[src/rtl/reward_scheduler_pkg.sv]
// Shared definitions for the reward scheduler: grid limits, reward type codes,
// FSM state encoding and the LFSR seed.
package reward_scheduler_pkg;

    localparam int GRID_W = 40;
    localparam int GRID_H = 30;

    typedef logic [5:0] coord_t;
    typedef logic [1:0] reward_t;

    localparam coord_t GRID_X_LIM = 6'(GRID_W);
    localparam coord_t GRID_Y_LIM = 6'(GRID_H);

    localparam reward_t RT_NONE      = 2'b00;
    localparam reward_t RT_PROTECTED = 2'b01;
    localparam reward_t RT_GRADE     = 2'b10;
    localparam reward_t RT_SLOWLY    = 2'b11;

    localparam logic [15:0] LFSR_SEED = 16'hACE1;

    typedef enum logic [2:0] {
        ST_IDLE,
        ST_WAIT,
        ST_DRAW,
        ST_PROBE,
        ST_CHECK,
        ST_SHOW,
        ST_EFFECT
    } state_t;

    // A raw draw of 00 would mean "no reward", so it is folded onto the protected type.
    function automatic reward_t map_type(input reward_t raw);
        return (raw == RT_NONE) ? RT_PROTECTED : raw;
    endfunction

endpackage

[src/rtl/reward_scheduler_if.sv]
// Game-side signal bundle of the reward scheduler; the slave modport is the
// scheduler's view, the master modport the game/testbench view.
interface reward_scheduler_if;
    import reward_scheduler_pkg::*;

    logic    enable_reward;
    logic    game_running;
    coord_t  head_xpos;
    coord_t  head_ypos;
    coord_t  probe_xpos;
    coord_t  probe_ypos;
    logic    probe_occupied;
    logic    set_require;
    coord_t  random_xpos;
    coord_t  random_ypos;
    reward_t reward_type;
    logic    reward_taken;
    logic    effect_active;
    reward_t effect_type;

    modport slave (
        input  enable_reward, game_running, head_xpos, head_ypos, probe_occupied,
        output probe_xpos, probe_ypos, set_require, random_xpos, random_ypos,
               reward_type, reward_taken, effect_active, effect_type
    );

    modport master (
        output enable_reward, game_running, head_xpos, head_ypos, probe_occupied,
        input  probe_xpos, probe_ypos, set_require, random_xpos, random_ypos,
               reward_type, reward_taken, effect_active, effect_type
    );

endinterface

[src/rtl/reward_lfsr.sv]
// Free-running 16-bit Fibonacci LFSR, polynomial x^16+x^15+x^13+x^4+1.
// Maximal length from a non-zero seed, so the all-zero state is never reached.
module reward_lfsr
    import reward_scheduler_pkg::*;
(
    input  logic        clk,
    input  logic        rst_n,
    output logic [15:0] rnd
);

    logic [15:0] r_state;
    logic        w_feedback;

    assign w_feedback = r_state[15] ^ r_state[14] ^ r_state[12] ^ r_state[3];

    always_ff @(posedge clk or negedge rst_n) begin
        if (!rst_n) r_state <= LFSR_SEED;
        else        r_state <= {r_state[14:0], w_feedback};
    end

    assign rnd = r_state;

endmodule

[src/rtl/reward_scheduler.sv]
// Places a bonus reward on a free grid cell, times its visibility, detects the
// snake eating it and times the resulting effect.
module reward_scheduler
    import reward_scheduler_pkg::*;
#(
    parameter int TICK_DIV    = 50000,
    parameter int SPAWN_DELAY = 3000,
    parameter int LIFETIME    = 8000,
    parameter int EFFECT_TIME = 5000,
    parameter int MAX_TRIES   = 8
) (
    input logic               clk,
    input logic               rst_n,
    reward_scheduler_if.slave bus
);

    localparam logic [31:0] TICK_LAST   = 32'(TICK_DIV - 1);
    localparam logic [15:0] SPAWN_LOAD  = 16'(SPAWN_DELAY - 1);
    localparam logic [15:0] LIFE_LOAD   = 16'(LIFETIME - 1);
    localparam logic [15:0] EFFECT_LOAD = 16'(EFFECT_TIME - 1);
    localparam logic [7:0]  TRIES_LIMIT = 8'(MAX_TRIES);

    state_t      r_state, w_next;
    logic [31:0] r_presc;
    logic [15:0] r_timer, w_timerN;
    logic [7:0]  r_tries, w_triesN, w_triesInc;
    coord_t      r_candX, r_candY, w_candXN, w_candYN;
    coord_t      r_rewX, r_rewY, w_rewXN, w_rewYN;
    reward_t     r_type, w_typeN, r_effType, w_effTypeN;
    logic        r_set, w_setN, r_taken, w_takenN, r_effActive, w_effActiveN;
    logic [15:0] w_rnd;
    coord_t      w_drawX, w_drawY;
    logic        w_tick, w_timerZero, w_drawOk, w_triesOut, w_hitHead, w_caught;
    logic        w_unused;

    reward_lfsr u_lfsr (.clk(clk), .rst_n(rst_n), .rnd(w_rnd));

    assign w_drawX     = w_rnd[5:0];
    assign w_drawY     = w_rnd[11:6];
    assign w_drawOk    = (w_drawX < GRID_X_LIM) && (w_drawY < GRID_Y_LIM);
    assign w_tick      = bus.game_running && (r_presc == TICK_LAST);
    assign w_timerZero = (r_timer == 16'd0);
    assign w_triesInc  = r_tries + 8'd1;
    assign w_triesOut  = (w_triesInc >= TRIES_LIMIT);
    assign w_hitHead   = (r_candX == bus.head_xpos) && (r_candY == bus.head_ypos);
    assign w_caught    = (r_rewX == bus.head_xpos) && (r_rewY == bus.head_ypos);
    assign w_unused    = ^w_rnd[15:14];

    // Prescaler only runs in play, which is what freezes every timer during a pause.
    always_ff @(posedge clk or negedge rst_n) begin
        if (!rst_n)                  r_presc <= '0;
        else if (!bus.enable_reward) r_presc <= '0;
        else if (bus.game_running)   r_presc <= (r_presc == TICK_LAST) ? '0 : r_presc + 32'd1;
    end

    always_ff @(posedge clk or negedge rst_n) begin
        if (!rst_n) begin
            r_state     <= ST_IDLE;
            r_timer     <= '0;
            r_tries     <= '0;
            r_candX     <= '0;
            r_candY     <= '0;
            r_rewX      <= '0;
            r_rewY      <= '0;
            r_type      <= RT_NONE;
            r_set       <= 1'b0;
            r_taken     <= 1'b0;
            r_effActive <= 1'b0;
            r_effType   <= RT_NONE;
        end else begin
            r_state     <= w_next;
            r_timer     <= w_timerN;
            r_tries     <= w_triesN;
            r_candX     <= w_candXN;
            r_candY     <= w_candYN;
            r_rewX      <= w_rewXN;
            r_rewY      <= w_rewYN;
            r_type      <= w_typeN;
            r_set       <= w_setN;
            r_taken     <= w_takenN;
            r_effActive <= w_effActiveN;
            r_effType   <= w_effTypeN;
        end
    end

    always_comb begin
        w_next       = r_state;
        w_timerN     = r_timer;
        w_triesN     = r_tries;
        w_candXN     = r_candX;
        w_candYN     = r_candY;
        w_rewXN      = r_rewX;
        w_rewYN      = r_rewY;
        w_typeN      = r_type;
        w_setN       = r_set;
        w_takenN     = 1'b0;
        w_effActiveN = r_effActive;
        w_effTypeN   = r_effType;

        case (r_state)
            ST_IDLE: begin
                w_next   = ST_WAIT;
                w_timerN = SPAWN_LOAD;
            end
            ST_WAIT: begin
                if (w_tick) begin
                    if (w_timerZero) begin
                        w_next   = ST_DRAW;
                        w_triesN = '0;
                    end else begin
                        w_timerN = r_timer - 16'd1;
                    end
                end
            end
            ST_DRAW: begin
                if (w_drawOk) begin
                    w_candXN = w_drawX;
                    w_candYN = w_drawY;
                    w_next   = ST_PROBE;
                end else if (w_triesOut) begin
                    w_next   = ST_WAIT;
                    w_timerN = SPAWN_LOAD;
                end else begin
                    w_triesN = w_triesInc;
                end
            end
            ST_PROBE: w_next = ST_CHECK;
            ST_CHECK: begin
                if (!bus.probe_occupied && !w_hitHead) begin
                    w_rewXN  = r_candX;
                    w_rewYN  = r_candY;
                    w_typeN  = map_type(w_rnd[13:12]);
                    w_setN   = 1'b1;
                    w_timerN = LIFE_LOAD;
                    w_next   = ST_SHOW;
                end else if (w_triesOut) begin
                    w_next   = ST_WAIT;
                    w_timerN = SPAWN_LOAD;
                end else begin
                    w_triesN = w_triesInc;
                    w_next   = ST_DRAW;
                end
            end
            // Catch is tested before expiry so a bite on the last tick still counts.
            ST_SHOW: begin
                if (w_caught) begin
                    w_takenN     = 1'b1;
                    w_setN       = 1'b0;
                    w_typeN      = RT_NONE;
                    w_effActiveN = 1'b1;
                    w_effTypeN   = r_type;
                    w_timerN     = EFFECT_LOAD;
                    w_next       = ST_EFFECT;
                end else if (w_tick) begin
                    if (w_timerZero) begin
                        w_setN   = 1'b0;
                        w_typeN  = RT_NONE;
                        w_timerN = SPAWN_LOAD;
                        w_next   = ST_WAIT;
                    end else begin
                        w_timerN = r_timer - 16'd1;
                    end
                end
            end
            ST_EFFECT: begin
                if (w_tick) begin
                    if (w_timerZero) begin
                        w_effActiveN = 1'b0;
                        w_effTypeN   = RT_NONE;
                        w_timerN     = SPAWN_LOAD;
                        w_next       = ST_WAIT;
                    end else begin
                        w_timerN = r_timer - 16'd1;
                    end
                end
            end
            default: w_next = ST_IDLE;
        endcase

        if (!bus.enable_reward) begin
            w_next       = ST_IDLE;
            w_timerN     = '0;
            w_triesN     = '0;
            w_candXN     = '0;
            w_candYN     = '0;
            w_rewXN      = '0;
            w_rewYN      = '0;
            w_typeN      = RT_NONE;
            w_setN       = 1'b0;
            w_takenN     = 1'b0;
            w_effActiveN = 1'b0;
            w_effTypeN   = RT_NONE;
        end
    end

    assign bus.probe_xpos    = r_candX;
    assign bus.probe_ypos    = r_candY;
    assign bus.set_require   = r_set;
    assign bus.random_xpos   = r_rewX;
    assign bus.random_ypos   = r_rewY;
    assign bus.reward_type   = r_type;
    assign bus.reward_taken  = r_taken;
    assign bus.effect_active = r_effActive;
    assign bus.effect_type   = r_effType;

endmodule

[src/flat_wrapper.sv]
// flat-port wrapper written by rule: the top's interface ports become plain ports
module reward_scheduler_flat import reward_scheduler_pkg::*;
#(
    parameter int TICK_DIV    = 50000,
    parameter int SPAWN_DELAY = 3000,
    parameter int LIFETIME    = 8000,
    parameter int EFFECT_TIME = 5000,
    parameter int MAX_TRIES   = 8
)
  (clk, rst_n, bus_enable_reward, bus_game_running, bus_head_xpos, bus_head_ypos, bus_probe_occupied, bus_probe_xpos, bus_probe_ypos, bus_set_require, bus_random_xpos, bus_random_ypos, bus_reward_type, bus_reward_taken, bus_effect_active, bus_effect_type);
  reward_scheduler_if bus_i ();
  input logic clk;
  input logic rst_n;
  input wire logic [$bits(bus_i.enable_reward)-1:0] bus_enable_reward;
  input wire logic [$bits(bus_i.game_running)-1:0] bus_game_running;
  input wire logic [$bits(bus_i.head_xpos)-1:0] bus_head_xpos;
  input wire logic [$bits(bus_i.head_ypos)-1:0] bus_head_ypos;
  input wire logic [$bits(bus_i.probe_occupied)-1:0] bus_probe_occupied;
  output wire logic [$bits(bus_i.probe_xpos)-1:0] bus_probe_xpos;
  output wire logic [$bits(bus_i.probe_ypos)-1:0] bus_probe_ypos;
  output wire logic [$bits(bus_i.set_require)-1:0] bus_set_require;
  output wire logic [$bits(bus_i.random_xpos)-1:0] bus_random_xpos;
  output wire logic [$bits(bus_i.random_ypos)-1:0] bus_random_ypos;
  output wire logic [$bits(bus_i.reward_type)-1:0] bus_reward_type;
  output wire logic [$bits(bus_i.reward_taken)-1:0] bus_reward_taken;
  output wire logic [$bits(bus_i.effect_active)-1:0] bus_effect_active;
  output wire logic [$bits(bus_i.effect_type)-1:0] bus_effect_type;
  assign bus_i.enable_reward = bus_enable_reward;
  assign bus_i.game_running = bus_game_running;
  assign bus_i.head_xpos = bus_head_xpos;
  assign bus_i.head_ypos = bus_head_ypos;
  assign bus_i.probe_occupied = bus_probe_occupied;
  assign bus_probe_xpos = bus_i.probe_xpos;
  assign bus_probe_ypos = bus_i.probe_ypos;
  assign bus_set_require = bus_i.set_require;
  assign bus_random_xpos = bus_i.random_xpos;
  assign bus_random_ypos = bus_i.random_ypos;
  assign bus_reward_type = bus_i.reward_type;
  assign bus_reward_taken = bus_i.reward_taken;
  assign bus_effect_active = bus_i.effect_active;
  assign bus_effect_type = bus_i.effect_type;
  reward_scheduler #(.TICK_DIV(TICK_DIV), .SPAWN_DELAY(SPAWN_DELAY), .LIFETIME(LIFETIME), .EFFECT_TIME(EFFECT_TIME), .MAX_TRIES(MAX_TRIES)) u_core (.clk(clk), .rst_n(rst_n), .bus(bus_i));
endmodule
[config.mk]
export PLATFORM = ihp-sg13g2
export DESIGN_NAME = reward_scheduler_flat
export DESIGN_NICKNAME = d
export VERILOG_FILES = /design/src/rtl/reward_scheduler_pkg.sv /design/src/rtl/reward_scheduler_if.sv /design/src/rtl/reward_lfsr.sv /design/src/rtl/reward_scheduler.sv /design/src/flat_wrapper.sv
export SDC_FILE = /design/constraint.sdc
export NUM_CORES = 1
export LEC_CHECK = 0
export BUFFER_PORTS_ARGS = -buffer_cell sg13g2_buf_2
export CORE_MARGIN = 25
export CORE_UTILIZATION = 40
export CTS_BUF_LIST = sg13g2_buf_8
export CTS_CLUSTER_DIAMETER = 40
export CTS_CLUSTER_SIZE = 5
export DETAILED_ROUTE_END_ITERATION = 8
export GPL_TIMING_DRIVEN = 0
export PLACE_DENSITY_LB_ADDON = 0.08
export SLEW_MARGIN = 10
export SYNTH_ARGS = -nofsm -noshare
export SYNTH_HDL_FRONTEND = slang
export SYNTH_SLANG_ARGS = --single-unit
[constraint.sdc]
create_clock -name clk -period 2.5 [get_ports clk]
set_clock_uncertainty 0.15 [all_clocks]
set_input_delay 0.125 -clock clk [delete_from_list [all_inputs] [get_ports clk]]
set_output_delay 0.125 -clock clk [all_outputs]
set_load 0.01 [all_outputs]
==> metrics.yaml, run 1 <==
cts_buffers: 17
area_growth_pct: 10.5
final-setup-viol-count: 0
max_slew_margin_pct: 82.2
reg2reg_to: "u_core.r_timer[14]"
die_w_um: 216
grt_max_degree: 17
violations: "max-fanout violations"
start_kind: "flip-flop"
io_buffers: 46
firstDrtPassIters: 4
yosysWarnings: 1
io_pins: 48
routed_wl_mm: 24.8
final_cell_mix: "dfrbpq_1, nor2_1, nand2_1, buf_1, a21oi_1"
routabilityCongestion: 0.510
postCtsSetupBuffers: 0
cts_resized: 0
switching_power_w: 0.000893
syn_avg_cell_area_um2: 15.5
grt_pass1_wl_mm: 38.4
worst_slew_pin_slew_ps: 446
syn_area_um2: 11000
hold_buffers: 0
ant_nets: 0
rrSetupSlack_ps: 270
hold_viol: 0
cts_sinks: 106
fin_nets: 836
rr_startpoint: "u_core.r_presc[11]"
n_fill_cell: 1682
cts_max_path_buffers: 2
end_kind: "flip-flop"
insertedDiodeCount: 0
fmax_mhz: 449
cts_tree: "done"
pwr-share-clk_pct: 23.0
layout_commonest_cell: "dfrbpq_1"
grt_use_total_pct: 7.06
ys_types: 37
fin_crit_sh_pct: 89.0
yosysSeqAreaShare_pct: 47.0
htree_levels: 4
cp_data_required_time_ps: 2460
p_sw_share_pct: 22.2
antenna_found_initial: 0
syn_inst: 712
remaining_drc_errors: 0
crit_arrival_ps: 2180
run_status: "finished with violations"
max_cap_viol_count: 0
rsz0062_at_grt: "no"
post_drt_wl_per_cell_um: 30.1
p_leak_nw: 963
cts.clk_slew.worst_paths_ps: 40
grt-ovfl-total: 0
critical_path_class: "flip-flop to flip-flop"
fin_tns_setup_ps: 0
ir_worst_vdd_mv: 6.23
power_w: 0.00403
core_area_um2: 26900
root_buffer: "buf_8"
viasPerCell: 6.63
rows: 43
p_seq_share_pct: 60.1
initialDrtViolationCount: 292
first_global_vias: 5606
crit_fanout: 8
die_area_um2: 46700
start_util_pct: 41.0
hold_class: "primary input to flip-flop"
dp_hpwl_mm: 19.5
vias: 5459
r2r_cells: 9
startpoint: "u_core.r_presc[11]"
ys_seq_elements: 106
maxSlewViolCount: 0
powerDensity_nw_per_um2: 330
fp.dieH_um: 216
p_int_w: 0.00313
nWellTaps: 0
drv_fanout: 1
final_util_pct: 45.3
clkLatencyLatePin_ps: 240
pwr-share-comb_pct: 16.8
syn_nets: 729
cp-endpoint: "u_core.r_timer[14]"
period_needed_ps: 2230
drive_above_1_share_pct: 11.3
==> cell type report <==
| cell class | instances | area (um^2) | share of cell area, % |
|---|---|---|---|
| repair buffers | 88 | 722 | 5.92 |
| clock buffers | 17 | 401 | 3.29 |
| inverters | 36 | 196 | 1.61 |
| clock inverters | 6 | 32.7 | 0.268 |
| plain buffers | 45 | 481 | 3.94 |
| multi-input cells | 525 | 5170 | 42.4 |
| flip-flops and latches | 106 | 5190 | 42.6 |
==> power groups by stage <==
| stage | logic [W] | clock network [W] | registers (W) |
|---|---|---|---|
| floorplan | 0.000456 | 0 | 0.00243 |
| global placement | 0.000630 | 0 | 0.00245 |
| detailed placement | 0.000667 | 0 | 0.00245 |
| CTS | 0.000671 | 0.000956 | 0.00242 |
| global route | 0.000744 | 0.00101 | 0.00243 |
| finish | 0.000678 | 0.000928 | 0.00242 |
==> registers in the layout, summed over array words and instances, names as in the netlist, 3 cells and up <==
register and flops:
u_core.bus.probe_ypos 6, u_core.r_presc 32, u_core.bus.random_xpos 6, u_core.r_tries 8, u_core.r_state 3, u_core.bus.probe_xpos 6
u_core.u_lfsr.rnd 16, u_core.bus.random_ypos 6, u_core.r_timer 16
==> worst min path at each step <==
stage / start / to / slack (ps) / depth (start not counted)
finish: bus_game_running / u_core.r_presc[0] / 40 / 4
global route: bus_game_running / u_core.r_presc[0] / 60 / 4
CTS: bus_game_running / u_core.r_presc[0] / 30 / 4
detailed placement: u_core.u_lfsr.rnd[2] / u_core.u_lfsr.rnd[3] / 50 / 0
global placement: u_core.u_lfsr.rnd[1] / u_core.u_lfsr.rnd[2] / 50 / 0
floorplan: u_core.u_lfsr.rnd[1] / u_core.u_lfsr.rnd[2] / 40 / 0
==> synthesized netlist by cell type (all sizes together) <==
cell	instances	area share, %
xnor2	13	1.7
and4	2	0.26
or3	2	0.23
and3	9	1.0
a21oi	58	4.9
o21ai	44	3.6
a221oi	13	1.7
nand2b	8	0.76
a21o	11	1.3
and2	12	1.0
nand4	26	2.6
or2	4	0.33
dfrbpq	106	47
nand3b	5	0.58
inv	36	1.8
or4	5	0.66
mux2	3	0.49
nand2	88	5.8
buf	45	4.4
nand3	28	2.3
nor3	24	2.0
xor2	45	5.9
nor4	20	2.4
nor2b	2	0.16
a22oi	10	0.98
nor2	93	6.2
==> metrics by stage <==
stage                     setup WS (ps)  hold slack, ps  instances  area [um^2]
after floorplan                     791            43.1        712        11000
after detailed placement            293            47.6        800        11800
final                               274            42.0        823        12200
after global placement              415            47.2        758        11500
after CTS                           273            30.7        823        12200
after global routing               77.3            55.1        823        12200
==> cell families after synthesis <==
kind of cell / count (synthesis) / synth area share [%]
muxes: 3 / 0.493
AOI/OAI and AO/OA: 136 / 12.4
DFF: 106 / 47.0
buffers and inverters: 81 / 6.13
xor gates and xnor gates: 58 / 7.62
and+or+nand+nor: 328 / 26.3
==> metal layers <==
layer	vias up	routed length [um]	GRT usage, %
Metal1	2751	-	-
Metal2	2573	12400	16.6
Metal3	133	11700	12.0
Metal4	2	769	0.185
Metal5	-	4	0
==> worst max-delay path, cell delays in order (launching register included) <==
cell and delay (ps):
dfrbpq_1 210, nor4_1 240, nand4_1 240, nor4_2 430, a21o_1 230, buf_8 90, buf_4 100, buf_1 180
nand4_1 150, o21ai_1 60
(Power assumes the default switching activity.)
==> inputs of run 2 (changes only) <==
--- a/config.mk
+++ b/config.mk
@@ -6,6 +6,8 @@
 export NUM_CORES = 1
 export LEC_CHECK = 0
 export BUFFER_PORTS_ARGS = -buffer_cell sg13g2_buf_2
+export CELL_PAD_IN_SITES_DETAIL_PLACEMENT = 1
+export CELL_PAD_IN_SITES_GLOBAL_PLACEMENT = 1
 export CORE_MARGIN = 25
 export CORE_UTILIZATION = 40
 export CTS_BUF_LIST = sg13g2_buf_8
==> metrics.yaml, run 2 (same netlist as run 1, synthesis figures left out) <==
run_status: "finished with violations"
violations: "max-fanout violations"
dpl.cell_count: 799  # -0.13%
grt-ovfl-total: 0  # unchanged
nWellTaps: 0  # unchanged
initialDrtViolationCount: 246  # -16%
final-setup-viol-count: 0  # unchanged
drv_fanout: 1  # unchanged
layout_commonest_cell: "dfrbpq_1"
dp_hpwl_mm: 21.5  # +9.9%
cpMostUsedCell: "nand4_1"
postCtsSetupBuffers: 0  # unchanged
clkLatencyLatePin_ps: 240  # about the same
rsz0062_at_grt: "no"
hold_viol: 0  # unchanged
fin_tns_setup_ps: 0  # unchanged
regMostFlops: "u_core.r_presc"
hold_buffers: 0  # unchanged
ir_worst_vdd_mv: 8.53  # +37%
antenna_found_initial: 0  # unchanged
r2r_cells: 9  # unchanged
rrSetupSlack_ps: 360  # +80 ps
setup_ws_ps: 356  # +81.3 ps
drive_above_1_share_pct: 11.3  # +0.014 points
path_depth: 9  # unchanged
max_cap_viol_count: 0  # unchanged
crit_family: "simple AND/OR/NAND/NOR gates"
rows: 43  # unchanged
p_leak_nw: 898  # -6.8%
fp.dieH_um: 216  # unchanged
fin_crit_sh_pct: 85.8  # -3.3 points
ant_nets: 0  # unchanged
cts.clk_slew.worst_paths_ps: 40  # about the same
metal3WireLength_mm: 12.1  # +3.7%
whs_ps: 54.0  # +12.0 ps
n_fill_cell: 1890  # +12%
wl_metal4_um: 994  # +29%
crit_path_top_delay_cell: "nor4_2"
crit_chain: "nor4_1 -> nand4_1 -> nor4_2 -> a21o_1 -> buf_8 -> buf_4 -> buf_1 -> nand4_1 -> o21ai_1"
routed_wl_mm: 27.1  # +9.3%
grt_max_degree: 17  # unchanged
vias: 5515  # +1.0%
cp-endpoint: "u_core.r_timer[14]"
cts_buffers: 17  # unchanged
start_util_pct: 41.0  # unchanged
period_needed_ps: 2140  # -81.3 ps
cts_resized: 0  # unchanged
largest_register_ffs: 32  # unchanged
fin_nets: 835  # -0.12%
crit_fanout: 8  # unchanged
end_kind: "flip-flop"
firstDrtPassIters: 4  # unchanged
wl_metal2_mm: 14.0  # +13%
remaining_drc_errors: 0  # unchanged
reg2reg_to: "u_core.r_timer[14]"
core_area_um2: 26900  # unchanged
grt_pass1_wl_mm: 41.4  # +7.8%
critical_path_class: "flip-flop to flip-flop"
max_slew_margin_pct: 80.8  # -1.4 points
cts_tree: "done"
path_buf_inv: 3  # unchanged
area_growth_pct: 10.4  # about the same
hold_depth: 4  # unchanged
start_kind: "flip-flop"
maxSlewViolCount: 0  # unchanged
die_w_um: 216  # unchanged
worst_slew_pin_slew_ps: 481  # +35.3 ps
slowest_delay_ps: 420  # about the same
htree_levels: 4  # unchanged
cp_data_required_time_ps: 2460  # about the same
io_buffers: 46  # unchanged
insertedDiodeCount: 0  # unchanged
cts_max_path_buffers: 2  # unchanged
io_pins: 48  # unchanged
startpoint: "u_core.r_presc[11]"
die_area_um2: 46700  # unchanged
cts_sinks: 106  # unchanged
fmax_mhz: 466  # +3.8%
routabilityCongestion: 0.514  # +0.84%
pre_cts_slack_ps: 338  # +45.1 ps
root_buffer: "buf_8"
first_global_vias: 5809  # +3.6%
powerDensity_nw_per_um2: 333  # +0.76%
final_cell_mix: "dfrbpq_1, nor2_1, nand2_1, buf_1, a21oi_1"
crit_arrival_ps: 2100  # -80 ps
layoutNonFillerInstCount: 822  # -0.12%
post_drt_wl_per_cell_um: 33.0  # +9.5%
viasPerCell: 6.71  # +1.1%
hold_class: "primary input to flip-flop"
grt_use_total_pct: 7.70  # +0.64 points
rr_startpoint: "u_core.r_presc[11]"
-- run 2: where the power goes --
part           internal (W)  switching [W]
clock              0.000504       0.000441
sequential          0.00237      0.0000495
combinational      0.000257       0.000430
-- run 2: cell type report --
type / instances / area [um^2] / share of cell area [%]
clock buffers: 17 / 401 / 3.29
plain buffers: 45 / 481 / 3.94
multi-input cells: 525 / 5170 / 42.4
repair buffers: 87 / 715 / 5.86
clock inverters: 6 / 32.7 / 0.268
inverters: 36 / 196 / 1.61
flip-flops and latches: 106 / 5190 / 42.6
-- run 2: worst min path at each step --
| stage | to | start |
|---|---|---|
| 2_1_floorplan | u_core.u_lfsr.rnd[2] | u_core.u_lfsr.rnd[1] |
| 3_3_place_gp | u_core.u_lfsr.rnd[2] | u_core.u_lfsr.rnd[1] |
| 3_5_place_dp | u_core.u_lfsr.rnd[7] | u_core.u_lfsr.rnd[6] |
| 4_1_cts | u_core.r_presc[0] | bus_game_running |
| 5_1_grt | u_core.r_presc[0] | bus_game_running |
| 6_report | u_core.r_presc[0] | bus_game_running |
-- run 2: layer usage --
metal   share of wire [%]  global-route usage [%]
Metal5                  0                       0
Metal2                 52                    18.9
Metal3                 45                    12.4
Metal4                3.7                   0.194
-- run 2: stage by stage --
step | power (W) | area (um^2) | utilization (%)
floorplan | 0.00289 | 11000 | -
global route | 0.00421 | 12200 | 45.3
global placement | 0.00309 | 11500 | 42.6
finish | 0.00406 | 12200 | 45.3
CTS | 0.00408 | 12200 | 45.3
detailed placement | 0.00313 | 11800 | 43.7
-- run 2: tightest hold or removal path: stages --
cell	delay [ps]
buf_2	70
buf_2	90
xnor2_1	90
nor2_1	40
==> inputs of run 3 (changes only) <==
--- a/config.mk
+++ b/config.mk
@@ -16,6 +16,7 @@
 export DETAILED_ROUTE_END_ITERATION = 8
 export GPL_TIMING_DRIVEN = 0
 export PLACE_DENSITY_LB_ADDON = 0.08
+export RECOVER_POWER = 50
 export SLEW_MARGIN = 10
 export SYNTH_ARGS = -nofsm -noshare
 export SYNTH_HDL_FRONTEND = slang
==> constraint.sdc (replaced) <==
create_clock -name clk -period 2.5 [get_ports clk]
set_clock_uncertainty 0.15 [all_clocks]
set_input_delay 0.5 -clock clk [delete_from_list [all_inputs] [get_ports clk]]
set_output_delay 0.5 -clock clk [all_outputs]
set_load 0.01 [all_outputs]
==> metrics.yaml, run 3 (same netlist as run 1, synthesis figures left out) <==
routed_wl_mm: 27.1  # about the same
metal2_usage_pct: 18.9  # unchanged
post_drt_wl_per_cell_um: 33.0  # about the same
path_buf_inv: 5  # +2
io_buffers: 46  # unchanged
crit_family: "simple AND/OR/NAND/NOR gates"
final-setup-viol-count: 0  # unchanged
die_area_um2: 46700  # unchanged
largest_register_ffs: 32  # unchanged
start_util_pct: 41.0  # unchanged
fin_crit_sh_pct: 89.1  # +3.3 points
end_kind: "flip-flop"
regMostFlops: "u_core.r_presc"
io_pins: 48  # unchanged
vias: 5509  # -0.11%
crit_fanout: 8  # unchanged
clkLatencyLatePin_ps: 240  # about the same
final_cell_mix: "dfrbpq_1, buf_1, nor2_1, nand2_1, a21oi_1"
slowest_delay_ps: 280  # -140 ps
fin_tns_setup_ps: 0  # unchanged
grt_use_total_pct: 7.70  # unchanged
ant_nets: 0  # unchanged
grtUsagemetal4_pct: 0.194  # unchanged
crit_path_top_delay_cell: "nor4_1"
initialDrtViolationCount: 226  # -8.1%
critical_path_class: "primary input to flip-flop"
powerDensity_nw_per_um2: 334  # +0.35%
violations: "max-fanout violations"
rr_startpoint: "u_core.r_presc[11]"
grt-ovfl-total: 0  # unchanged
hold_depth: 0  # -4
cpMostUsedCell: "buf_1"
postCtsSetupBuffers: 0  # unchanged
grt_max_degree: 17  # unchanged
root_buffer: "buf_8"
cts.clk_slew.worst_paths_ps: 30  # about the same
maxSlewViolCount: 0  # unchanged
p_leak_nw: 898  # about the same
remaining_drc_errors: 0  # unchanged
first_global_vias: 5809  # unchanged
insertedDiodeCount: 0  # unchanged
cts_max_path_buffers: 2  # unchanged
fmax_mhz: 449  # -3.7%
rsz0062_at_grt: "no"
start_kind: "primary input"
routabilityCongestion: 0.514  # unchanged
drv_fanout: 1  # unchanged
area_growth_pct: 9.89
power_w: 0.00405  # -0.11%
use_metal3_pct: 12.4  # unchanged
fp.dieH_um: 216  # unchanged
cts_tree: "done"
metal3WireLength_mm: 12.2  # +0.86%
period_needed_ps: 2230  # +82.9 ps
max_cap_viol_count: 0  # unchanged
worst_slew_pin_slew_ps: 490  # +9.44 ps
core_area_um2: 26900  # unchanged
viasPerCell: 6.70  # -0.11%
dp_hpwl_mm: 21.5  # unchanged
crit_chain: "buf_2 -> xor2_1 -> nor4_1 -> nand3_1 -> nand2b_1 -> buf_1 -> buf_1 -> buf_1 -> buf_1 -> nand2_1 -> a21oi_1"
path_depth: 11  # +2
antenna_found_initial: 0  # unchanged
drive_above_1_share_pct: 7.54  # -3.8 points
r2r_cells: 9  # unchanged
nWellTaps: 0  # unchanged
die_w_um: 216  # unchanged
hold_class: "flip-flop to flip-flop"
ir_worst_vdd_mv: 8.58  # +0.60%
firstDrtPassIters: 4  # unchanged
rows: 43  # unchanged
wl_metal4_um: 911  # -8.4%
fin_nets: 835  # unchanged
layout_commonest_cell: "dfrbpq_1"
max_slew_margin_pct: 80.4  # -0.38 points
cts_sinks: 106  # unchanged
placed_area_um2: 11800  # unchanged
htree_levels: 4  # unchanged
cts_buffers: 17  # unchanged
min-delay-start: "u_core.u_lfsr.rnd[6]"
gr-max-usage-layer: "Metal2"
startpoint: "bus_head_ypos[0]"
cts_resized: 0  # unchanged
final_cell_area_um2: 12100  # -0.46%
run_status: "finished with violations"
hold_buffers: 0  # unchanged
cp_data_required_time_ps: 2460  # about the same
rrSetupSlack_ps: 370  # about the same
wl_metal2_mm: 14.0  # -0.34%
crit_arrival_ps: 2190  # +90 ps
grt_pass1_wl_mm: 41.4  # unchanged
hold_viol: 0  # unchanged
[run 3: final timing paths]
check | end
min in group asynchronous | u_core.u_lfsr.rnd[11]
min | u_core.u_lfsr.rnd[7]
max reg2reg | u_core.r_timer[14]
max in group asynchronous | u_core.r_timer[2]
max | u_core.bus.random_ypos[0]
min reg2reg | u_core.u_lfsr.rnd[7]
[run 3: layer usage]
layer	vias to the layer above	part of all wire, %
Metal2	2629	52
Metal1	2754	-
Metal3	126	45
Metal4	0	3.4
Metal5	-	0
[run 3: layout make-up]
| class | instances | area, um^2 |
|---|---|---|
| buffer | 45 | 481 |
| clock buffer | 17 | 401 |
| clock inverter | 6 | 32.7 |
| fill | 1900 | 14800 |
| inverter | 36 | 196 |
| multi-input combinational | 525 | 5170 |
| sequential | 106 | 5190 |
| timing repair buffer | 87 | 659 |
[run 3: stage by stage]
| step | instances | worst slack, ps | util [%] | hold WS, ps |
|---|---|---|---|---|
| 6_report | 822 | 273 | 45.1 | 59.8 |
| 2_1_floorplan | 712 | 705 | - | 43.1 |
| 3_3_place_gp | 758 | 117 | 42.6 | 43.5 |
| 4_1_cts | 822 | 260 | 45.3 | 61.0 |
| 3_5_place_dp | 799 | 5.27 | 43.7 | 53.1 |
| 5_1_grt | 822 | 90.3 | 45.1 | 68.7 |
[run 3: report_power, final]
group          internal (W)  total (W)  switching, W
registers           0.00237    0.00242     0.0000504
logic              0.000255   0.000685      0.000430
clock network      0.000504   0.000943      0.000438
total               0.00313    0.00405      0.000918
